`config.mk`:
```
export PLATFORM = asap7
export DESIGN_NAME = ps2_host_tx
export DESIGN_NICKNAME = d
export VERILOG_FILES = /design/src/rtl/ps2_host_tx.sv
export SDC_FILE = /design/constraint.sdc
export NUM_CORES = 1
export LEC_CHECK = 0
export BUFFER_PORTS_ARGS = -buffer_cell BUFx2_ASAP7_75t_R
export CORE_UTILIZATION = 45
export CORNER = BC
export CTS_CLUSTER_DIAMETER = 25
export CTS_CLUSTER_SIZE = 40
export DETAILED_ROUTE_END_ITERATION = 8
export PLACE_DENSITY_LB_ADDON = 0.05
export SYNTH_ARGS = -nofsm -noshare
export SYNTH_HDL_FRONTEND = slang
export SYNTH_SLANG_ARGS = --single-unit
export TNS_END_PERCENT = 5
```
`constraint.sdc`:
```
# times in ps, capacitances in fF
create_clock -name clk7 -period 260 [get_ports clk7]
set_clock_uncertainty 20 [all_clocks]
set_input_delay 13 -clock clk7 [delete_from_list [all_inputs] [get_ports clk7]]
set_output_delay 13 -clock clk7 [all_outputs]
set_load 0.5 [all_outputs]
```
`src/rtl/ps2_host_tx.sv`:
```
// PS/2 host-to-device transmitter: inhibits the bus, requests to send, shifts one command
// byte out on device clock falls and checks the device ACK, with a bus-activity timeout.
module ps2_host_tx #(
  parameter int INHIBIT_CYCLES = 840,
  parameter int TIMEOUT_CYCLES = 105000,
  parameter int FILTER_LEN     = 4
) (
  input  logic       clk7,
  input  logic       rst_n,
  input  logic [7:0] tx_data,
  input  logic       tx_valid,
  output logic       tx_ready,
  input  logic       ps2_clk_in,
  input  logic       ps2_din_in,
  output logic       ps2_clk_oe,
  output logic       ps2_dat_oe,
  output logic       rx_inhibit,
  output logic       tx_done,
  output logic       tx_error
);

  // state     | meaning
  // IDLE      | lines released, ready for a command byte
  // INHIBIT   | host holds clock low
  // REQ       | clock and data low (start bit), one cycle
  // BITS      | device clocks data, parity, stop; 11th fall samples ACK
  // WAIT_IDLE | waiting for both lines to return high
  localparam logic [2:0] IDLE      = 3'd0;
  localparam logic [2:0] INHIBIT   = 3'd1;
  localparam logic [2:0] REQ       = 3'd2;
  localparam logic [2:0] BITS      = 3'd3;
  localparam logic [2:0] WAIT_IDLE = 3'd4;

  localparam int IW = $clog2(INHIBIT_CYCLES + 1);
  localparam int TW = $clog2(TIMEOUT_CYCLES + 1);
  localparam int FW = (FILTER_LEN > 1) ? $clog2(FILTER_LEN) : 1;
  localparam logic [IW-1:0] INH_END = IW'(INHIBIT_CYCLES);
  localparam logic [TW-1:0] TO_END  = TW'(TIMEOUT_CYCLES);
  localparam logic [FW-1:0] FLT_END = FW'(FILTER_LEN - 1);

  logic [2:0]    state;
  logic [7:0]    data;
  logic          parity;
  logic [3:0]    n;
  logic [IW-1:0] inh_cnt;
  logic [TW-1:0] timer;
  logic          clk_oe_r;
  logic          dat_oe_r;

  logic [1:0]    clk_sync;
  logic [1:0]    dat_sync;
  logic [FW-1:0] clk_flt_cnt;
  logic [FW-1:0] dat_flt_cnt;
  logic          fclk;
  logic          fdat;
  logic          fclk_d;

  logic          fall;
  logic          timeout;
  logic          ack_fall;

  always_ff @(posedge clk7 or negedge rst_n) begin
    if (!rst_n) begin
      clk_sync <= 2'b11;
      dat_sync <= 2'b11;
    end else begin
      clk_sync <= {clk_sync[0], ps2_clk_in};
      dat_sync <= {dat_sync[0], ps2_din_in};
    end
  end

  // A filtered value only follows the synchronised input after FILTER_LEN equal samples.
  always_ff @(posedge clk7 or negedge rst_n) begin
    if (!rst_n) begin
      fclk        <= 1'b1;
      clk_flt_cnt <= '0;
    end else if (clk_sync[1] == fclk) begin
      clk_flt_cnt <= '0;
    end else if (clk_flt_cnt == FLT_END) begin
      fclk        <= clk_sync[1];
      clk_flt_cnt <= '0;
    end else begin
      clk_flt_cnt <= clk_flt_cnt + FW'(1);
    end
  end

  always_ff @(posedge clk7 or negedge rst_n) begin
    if (!rst_n) begin
      fdat        <= 1'b1;
      dat_flt_cnt <= '0;
    end else if (dat_sync[1] == fdat) begin
      dat_flt_cnt <= '0;
    end else if (dat_flt_cnt == FLT_END) begin
      fdat        <= dat_sync[1];
      dat_flt_cnt <= '0;
    end else begin
      dat_flt_cnt <= dat_flt_cnt + FW'(1);
    end
  end

  always_ff @(posedge clk7 or negedge rst_n) begin
    if (!rst_n) fclk_d <= 1'b1;
    else        fclk_d <= fclk;
  end

  // A fall needs fclk seen high first, so the host's own inhibit never counts as an edge.
  assign fall     = fclk_d & ~fclk;
  assign timeout  = ((state == BITS) || (state == WAIT_IDLE)) && (timer == TO_END);
  assign ack_fall = (state == BITS) && fall && (n == 4'd10);

  always_ff @(posedge clk7 or negedge rst_n) begin
    if (!rst_n) begin
      state    <= IDLE;
      data     <= '0;
      parity   <= 1'b0;
      n        <= '0;
      inh_cnt  <= '0;
      timer    <= '0;
      clk_oe_r <= 1'b0;
      dat_oe_r <= 1'b0;
    end else begin
      case (state)
        IDLE: begin
          clk_oe_r <= 1'b0;
          dat_oe_r <= 1'b0;
          if (tx_valid) begin
            data     <= tx_data;
            parity   <= ~^tx_data;
            inh_cnt  <= IW'(1);
            clk_oe_r <= 1'b1;
            state    <= INHIBIT;
          end
        end
        INHIBIT: begin
          if (inh_cnt == INH_END) begin
            dat_oe_r <= 1'b1;
            state    <= REQ;
          end else begin
            inh_cnt <= inh_cnt + IW'(1);
          end
        end
        REQ: begin
          clk_oe_r <= 1'b0;
          n        <= '0;
          timer    <= '0;
          state    <= BITS;
        end
        BITS: begin
          if (timeout) begin
            dat_oe_r <= 1'b0;
            state    <= IDLE;
          end else if (fall) begin
            timer <= '0;
            n     <= n + 4'd1;
            case (n)
              4'd0, 4'd1, 4'd2, 4'd3,
              4'd4, 4'd5, 4'd6, 4'd7: dat_oe_r <= ~data[n[2:0]];
              4'd8:                   dat_oe_r <= ~parity;
              4'd9:                   dat_oe_r <= 1'b0;
              default: begin
                dat_oe_r <= 1'b0;
                state    <= fdat ? IDLE : WAIT_IDLE;
              end
            endcase
          end else begin
            timer <= timer + TW'(1);
          end
        end
        WAIT_IDLE: begin
          dat_oe_r <= 1'b0;
          if (timeout || (fclk && fdat)) begin
            state <= IDLE;
          end else begin
            timer <= timer + TW'(1);
          end
        end
        default: begin
          clk_oe_r <= 1'b0;
          dat_oe_r <= 1'b0;
          state    <= IDLE;
        end
      endcase
    end
  end

  assign ps2_clk_oe = clk_oe_r;
  assign ps2_dat_oe = dat_oe_r;
  assign tx_ready   = (state == IDLE);
  assign rx_inhibit = (state != IDLE);
  assign tx_error   = timeout | (ack_fall & fdat);
  assign tx_done    = ~timeout & (state == WAIT_IDLE) & fclk & fdat;

endmodule

```
==> flow_summary.yaml, run 1 <==
synth:
  synth_adder_area_share: 0
  synth_xor_xnor_area_share: 0.0469
  yosys.area.top_type: "DFFASRHQNx1"
  ys_ff_latch: 56
  ys.flop_type: "DFFASRHQNx1"
  async_flop_share: 1.00
  postSynthCellCount: 335
  synth_area_um2: 47.8
  synth_top_area_frac: 0.444
  synth-compound-area-share: 0.208
  synth.most_common_cell: "DFFASRHQNx1"
  yosysWarnings: 1
  avgSynthCellArea_um2: 0.143
  seq_area_frac_synth: 0.444
  synthTopCellsByCount: "56 x DFFASRHQNx1, 33 x INVx1, 30 x AO21x1"
  synth_comb_area_leader: "simple AND/OR/NAND/NOR gates"
  synth_cell_types: 35
  synth-simple-area-share: 0.237
  synthTopCellsByArea: "DFFASRHQNx1 44%, AO21x1 5.5%, OAI21x1 5.4%, OR3x1 4.0%, NAND2x1 3.8%"
run_status:
  status: "complete, no violations"
critical_path:
  ff2ff_setup_slack_ps: 7
  critPathKind: "reg -> reg"
  crit_path_end_kind: "flop"
  cpMaxStageDelayCell: "DFFASRHQNx1"
  crit_path_max_fanout: 5
  cp.arrival_ps: 264
  worstPathRequired_ps: 271
  crit_path_start_kind: "flop"
  cp_common_cell: "OR4x1"
  path_cells: "BUFx3, OR4x1, OR4x1, OR5x1, OR3x1, OAI21x1"
  slowest_delay_ps: 51
hold_path:
  hold_path.class: "in -> reg"
placed_design:
  placed_area_um2: 54.3
  dp_hpwl_um: 654
  place.port_buffers: 18
  place_congestion: 0.572
drt:
  m4_length_um: 59
  via_per_inst: 6.39
  m2Wirelength_um: 343
  num_vias: 3532
  drt_wl_total_um: 922
  drt-initial-drc-count: 105
  route.detailed.drc: 0
  drt-pass1-iter-count: 4
  ant_nets: 0
  wl_m3_um: 504
  routedWlPerCell_um: 1.67
finish:
  syn_to_final_growth_pct: 23.8
  final_area_um2: 59.2
  antennaDiodeCount: 0
  drive_gt1_frac: 0.340
  nNetsFinal: 491
die:
  num_rows: 37
  core_um2: 102
  start_util: 0.467
  die_width_um: 12.3
  io_pins: 19
  die_h_um: 12.3
  dieArea_um2: 152
global_routing:
  grt_pass1_vias: 3374
  grt_first_pass_wirelength_um: 1540
  gr-total-overflow: 0
  grt_max_degree: 35
  grt_use_total: 0.0775
timing:
  worst_pin_slew_ps: 126
  max-slew-margin-rel: 0.605
  hold_viol_final: 0
  finalCriticalPeriod_ps: 253
  period_share: 0.972
  rsz0062_at_grt: "false"
  slew_viol_final: 0
  max_freq_mhz: 3960
  finalSetupTns_ps: 0
  finalSetupViolations: 0
cts:
  cts_buffer_depth: 2
  cts_tree: "done"
  clock-sinks: 56
  cts_buffers: 5
  htree_levels: 2
  clk_pin_slew_ps: 39
  root_buffer: "BUFx2"
  clk_latency_ps: 45
power_and_ir_drop:
  vdd_drop_max_uv: 8170
  p_per_area_mw_per_mm2: 23900
  p_leak_nw: 29.9
flow_run:
  max_cap_violations: 0
==> report_power, final <==
| group | switching [W] | leakage, nW | internal [W] |
|---|---|---|---|
| sequential | 0.0000911 | 6.04 | 0.000369 |
| combinational | 0.000416 | 23.4 | 0.000394 |
| clock | 0.000109 | 0.408 | 0.0000381 |
| total | 0.000616 | 29.9 | 0.000801 |
==> stage by stage <==
step / hold slack (ps) / utilization / std cells / power, W / setup slack (ps)
finish: 3.60 / 0.578 / 553 / 0.00142 / 7.38
global route: 0.757 / 0.578 / 553 / 0.00147 / 0.177
CTS: 0.220 / 0.570 / 545 / 0.00142 / 1.23
detailed placement: -5.87 / 0.529 / 488 / 0.00123 / 15.0
global placement: -5.96 / 0.529 / 488 / 0.00123 / 15.6
floorplan: -32.8 / - / 390 / 0.00112 / 21.5
==> flip-flops by register name, indices dropped and copies added, names as in the netlist <==
| signal | flops |
|---|---|
| state | 3 |
| timer | 17 |
| data | 8 |
| clk_flt_cnt | 2 |
| fclk | 1 |
| ps2_clk_oe | 1 |
| inh_cnt | 10 |
| ps2_dat_oe | 1 |
| fclk_d | 1 |
| dat_sync | 2 |
| dat_flt_cnt | 2 |
| n | 4 |
| fdat | 1 |
| parity | 1 |
| clk_sync | 2 |
==> kinds of logic after synthesis <==
| family | count (synthesis) |
|---|---|
| xor gates and xnor gates | 14 |
| AOI/OAI and AO/OA | 92 |
| and+or+nand+nor | 121 |
| DFF | 56 |
| other | 1 |
| buffers and inverters | 51 |
==> what timing repair did <==
item / 4_1_cts / 5_1_grt
setup buffers: 0 / 5
endpoints found under the hold margin: 52 / 4
endpoints found under the setup margin: 0 / 1
gates resized for setup: 0 / 1
hold buffers: 49 / 3
==> layout make-up <==
| cell class | instances | area, um2 |
|---|---|---|
| Clock buffer | 6 | 0.437 |
| Tie cell | 56 | 2.45 |
| Multi-Input combinational cell | 227 | 23.6 |
| Timing Repair Buffer | 98 | 7.61 |
| Fill cell | 581 | 43.3 |
| Tap cell | 74 | 2.16 |
| Inverter | 34 | 1.50 |
| Sequential cell | 56 | 21.2 |
| Clock inverter | 2 | 0.190 |
==> worst max-delay path, delay by kind of cell (launching register included) <==
family,cells,cell delay [ps]
AND/OR/NAND/NOR,4,137
flip-flops,1,51
AO/OA/AOI/OAI,1,9
buffers and inverters,1,20
==> layer usage <==
layer,part of all wire,GRT usage,vias to the layer above
M1,-,-,1373
M2,0.37,0.169,1999
M3,0.55,0.174,146
M4,0.064,0.0152,14
M5,0.016,0.0154,0
M6,0,0,0
M7,0,0,-
==> cells in the final DEF, fill, tap and decap left out, types with 7 or more instances in the layout <==
cell	netlist	routed
AND2x2	12	12
OR3x1	22	22
INVx1	33	33
TIEHIx1	1	56
DFFASRHQNx1	56	56
OAI21x1	22	22
AOI21x1	13	13
AO21x1	30	30
BUFx3	7	27
OR2x2	8	8
BUFx2	7	76
XNOR2x2	8	8
NOR2x1	21	21
AND3x1	14	14
OA21x2	11	11
AND4x1	7	7
NAND2x1	21	21
==> final timing paths <==
kind	startpoint	to	cells past startpoint
max	timer[7]	timer[16]	6
min	tx_valid	state[1]	5
max reg2reg	timer[7]	timer[16]	6
min reg2reg	dat_sync[0]	dat_sync[1]	1
max in group asynchronous	rst_n	clk_sync[0]	6
min in group asynchronous	rst_n	timer[7]	7
Power figures use the tool's default switching activity.
==> inputs of run 2 (changes only) <==
- CORE_ASPECT_RATIO: default -> 0.7
==> flow_summary.yaml, run 2 (synthesized netlist as in run 1, its figures left out) <==
global_routing:
  grt_use_total: 0.0767
  gr-total-overflow: 0
  grt_first_pass_wirelength_um: 1510
  grt_max_degree: 27
  grt_pass1_vias: 3196
placed_design:
  place_congestion: 0.559
  dp.cells: 476
  dp_hpwl_um: 680
  dpl_worst_slack_ps: 17.6
  place.port_buffers: 18
die:
  die_width_um: 14.3
  dieArea_um2: 152
  die_h_um: 10.6
  io_pins: 19
  core_um2: 103
  num_rows: 31
  start_util: 0.466
critical_path:
  crit_path_start_kind: "flop"
  critPathKind: "reg -> reg"
  cp.arrival_ps: 264
  crit_path_end_kind: "flop"
  crit_path_max_fanout: 4
  worstPathRequired_ps: 273
finish:
  final_common_cell: "BUFx2"
  nNetsFinal: 488
  syn_to_final_growth_pct: 22.9
  largest_reg_flops: 17
  nFillCells: 569
  antennaDiodeCount: 0
  layout.cells.non_filler: 538
  top_register: "timer"
  reg_top3: "timer (17), inh_cnt (10), data (8)"
  drive_gt1_frac: 0.336
  layout_common_cells: "67 x BUFx2, 56 x DFFASRHQNx1, 56 x TIEHIx1, 33 x INVx1, 30 x AO21x1"
power_and_ir_drop:
  p_leak_nw: 30.0
  vdd_drop_max_uv: 6180
  power_w: 0.00144
  p_per_area_mw_per_mm2: 24500
drt:
  ant_nets: 0
  via_per_inst: 6.56
  drt_wl_total_um: 925
  drt-initial-drc-count: 73
  route.detailed.drc: 0
  routedWlPerCell_um: 1.72
  num_vias: 3530
  drt-pass1-iter-count: 4
timing:
  max_freq_mhz: 3980
  period_share: 0.967
  rsz0062_at_grt: "false"
  slew_viol_final: 0
  finalCriticalPeriod_ps: 252
  worst_pin_slew_ps: 98.8
  hold_viol_final: 0
  setup_ws_ps: 8.49
  holdWs_ps: 3.09
  max-slew-margin-rel: 0.691
  finalSetupTns_ps: 0
  finalSetupViolations: 0
cts:
  cts_tree: "done"
  clock-sinks: 56
  cts_buffer_depth: 2
  cts_buffers: 5
  root_buffer: "BUFx4"
  clk_latency_ps: 46
  htree_levels: 2
  clk_pin_slew_ps: 24
hold_path:
  hold_path.class: "in -> reg"
flow_run:
  max_cap_violations: 0
run_status:
  status: "complete, no violations"
-- run 2: timing repair --
item,CTS,global route
endpoints found under the setup margin,1,1
resized for setup,0,1
setup buffers,1,4
hold buffers,49,0
endpoints found under the hold margin,71,0
-- run 2: power breakdown --
part	switching, W	internal, W
logic	0.000410	0.000393
registers	0.000100	0.000369
clock network	0.000115	0.0000552
-- run 2: layer usage --
layer,part of all wire,wire (um),global-route usage,vias up
M1,-,-,-,1367
M5,0.021,19,0.0188,0
M3,0.44,407,0.134,149
M2,0.46,422,0.204,1995
M7,0,0,0,-
M4,0.081,75,0.0190,19
M6,0,0,0,0
-- run 2: path summary, 6_finish.rpt --
path                              from           to  slack, ps  cells past startpoint
max in group asynchronous        rst_n         fdat        145                      7
setup reg to reg              timer[3]    timer[16]          8                      6
hold reg to reg            clk_sync[0]  clk_sync[1]          9                      1
setup / recovery              timer[3]    timer[16]          8                      6
hold / removal              ps2_din_in  dat_sync[0]          3                      6
min in group asynchronous        rst_n     state[2]         11                      6
-- run 2: worst max-delay path, stage by stage, from the launching register on --
cell         delay [ps]
DFFASRHQNx1          52
BUFx3                19
OR3x1                27
OR4x1                37
OR5x1                47
OR3x1                25
OAI21x1               9
-- run 2: layout make-up --
type	instances	area [um2]	share of cell area
tie cells	56	2.45	0.0417
multi-input cells	227	23.6	0.402
clock buffers	5	0.510	0.00868
clock inverters	3	0.277	0.00471
well taps	62	1.81	0.0307
flip-flops and latches	56	21.2	0.361
repair buffers	95	7.39	0.126
inverters	34	1.50	0.0255
-- run 2: stage by stage --
stage,util,instance area [um2]
final,0.573,58.8
after global routing,0.573,58.8
after CTS,0.569,58.3
after detailed placement,0.525,53.9
after global placement,0.525,53.9
after floorplan,-,50.2
==> inputs of run 3 (changes only) <==
--- a/config.mk
+++ b/config.mk
@@ -9,3 +9,3 @@
 export CORE_ASPECT_RATIO = 0.7
-export CORE_UTILIZATION = 45
+export CORE_UTILIZATION = 61
 export CORNER = BC
==> constraint.sdc (replaced) <==
# times in ps, capacitances in fF
create_clock -name clk7 -period 260 [get_ports clk7]
set_clock_uncertainty 20 [all_clocks]
set_input_delay 52 -clock clk7 [delete_from_list [all_inputs] [get_ports clk7]]
set_output_delay 52 -clock clk7 [all_outputs]
set_load 0.5 [all_outputs]
==> flow_summary.yaml, run 3 (synthesized netlist as in run 1, its figures left out) <==
finish:
  layout_common_cells: "56 x DFFASRHQNx1, 56 x TIEHIx1, 33 x INVx1, 32 x BUFx2, 30 x AO21x1"
  nFillCells: 424
  largest_reg_flops: 17
  top_register: "timer"
  drive_gt1_frac: 0.274
  reg_top3: "timer (17), inh_cnt (10), data (8)"
  syn_to_final_growth_pct: 16.1
  nNetsFinal: 448
  antennaDiodeCount: 0
timing:
  hold_viol_final: 0
  slew_viol_final: 0
  finalCriticalPeriod_ps: 275
  period_share: 1.06
  holdWs_ps: 7.83
  finalSetupTns_ps: -26.8
  max_freq_mhz: 3630
  worst_pin_slew_ps: 93.5
  finalSetupViolations: 2
  setup_ws_ps: -15.4
  max-slew-margin-rel: 0.708
  rsz0062_at_grt: "true"
critical_path:
  path_cells: "AND4x1, AND5x2, AND3x4, AOI21x1, AOI21x1, BUFx3"
  worstPathRequired_ps: 188
  crit_path_end_kind: "output port"
  crit_buf_inv: 1
  cp_common_cell: "AOI21x1"
  reg2reg_depth: 5
  crit_path_max_fanout: 3
  slowest_delay_ps: 50
  ff2ff_setup_slack_ps: 8
  crit_family: "simple AND/OR/NAND/NOR gates"
  crit_path_start_kind: "flop"
  cpMaxStageDelayCell: "DFFASRHQNx1"
  critPathKind: "reg -> out"
  r2r-end: "timer[16]"
  regToRegStartpoint: "timer[8]"
  cp.arrival_ps: 203
global_routing:
  grt_max_degree: 27
  grt_first_pass_wirelength_um: 1440
  globalRoutem3Util: 0.167
  m2_usage: 0.248
  grt_use_total: 0.0922
  gr-total-overflow: 0
  grt_pass1_vias: 3084
  busiest_layer: "M2"
  m4_usage: 0.0185
hold_path:
  min_to: "dat_sync[0]"
  min-delay-start: "ps2_din_in"
  min_path_cells: 3
  hold_path.class: "in -> reg"
power_and_ir_drop:
  p_leak_nw: 28.0
  p_per_area_mw_per_mm2: 24700
  vdd_drop_max_uv: 12800
flow_run:
  max_cap_violations: 0
die:
  dieArea_um2: 118
  die_h_um: 9.41
  num_rows: 27
  io_pins: 19
  core_um2: 76.8
  die_width_um: 12.6
  start_util: 0.623
placed_design:
  dp_hpwl_um: 656
  place.port_buffers: 18
  place_congestion: 0.575
cts:
  clock-sinks: 56
  clk_pin_slew_ps: 36
  cts_buffers: 5
  htree_levels: 2
  cts_buffer_depth: 2
  root_buffer: "BUFx2"
  cts_tree: "done"
  clk_latency_ps: 44
drt:
  drt-initial-drc-count: 95
  route.detailed.drc: 0
  drt_wl_total_um: 852
  via_per_inst: 6.95
  ant_nets: 0
  drt-pass1-iter-count: 6
  routedWlPerCell_um: 1.74
  num_vias: 3397
run_status:
  status: "finished, violations left"
  violations: "setup timing"
[run 3: layer usage]
layer / part of all wire / vias to the layer above / routed length [um]
M4: 0.11 / 19 / 93
M3: 0.45 / 251 / 387
M2: 0.42 / 1841 / 355
M5: 0.019 / 0 / 16
M6: 0 / 0 / 0
M1: - / 1286 / -
M7: 0 / - / 0
[run 3: timing repair]
item,CTS,global route
gates resized for setup,2,0
pin swaps,2,0
setup buffers,5,0
hold buffers,6,3
endpoints found under the setup margin,2,2
hold endpoints to repair,11,3
cloned,0,0
[run 3: worst max-delay path by stage]
stage,from,to,cells after the start
after floorplan,timer[0],timer[16],5
after global placement,timer[7],timer[16],6
after detailed placement,timer[4],tx_error,6
after CTS,timer[7],tx_error,6
after global routing,timer[4],tx_error,6
final,timer[7],tx_error,6
[run 3: area by class of cell]
class                   count  area, um2  share of cell area
repair buffers             55       4.49              0.0808
flip-flops and latches     56       21.2               0.382
clock buffers               7      0.671              0.0121
inverters                  34       1.50              0.0270
well taps                  54       1.57              0.0283
multi-input cells         227       23.6               0.425
tie cells                  56       2.45              0.0441
[run 3: worst min-delay path: cells and delay by family]
family / cells / cell delay, ps
buffers and inverters: 3 / 35
[run 3: stage by stage]
step,cells,instance area [um2],utilization,worst slack (ps),power (W)
after floorplan,390,50.2,-,21.5,0.00112
after global placement,468,53.7,0.699,18.6,0.00121
after detailed placement,468,53.7,0.699,17.0,0.00122
after CTS,486,55.3,0.721,-14.2,0.00137
after global routing,489,55.5,0.724,-21.4,0.00142
final,489,55.5,0.724,-15.4,0.00137
[run 3: power breakdown]
part | leakage [nW] | internal [W] | switching (W)
logic | 21.4 | 0.000356 | 0.000407
registers | 6.04 | 0.000369 | 0.0000880
clock network | 0.489 | 0.0000575 | 0.0000962
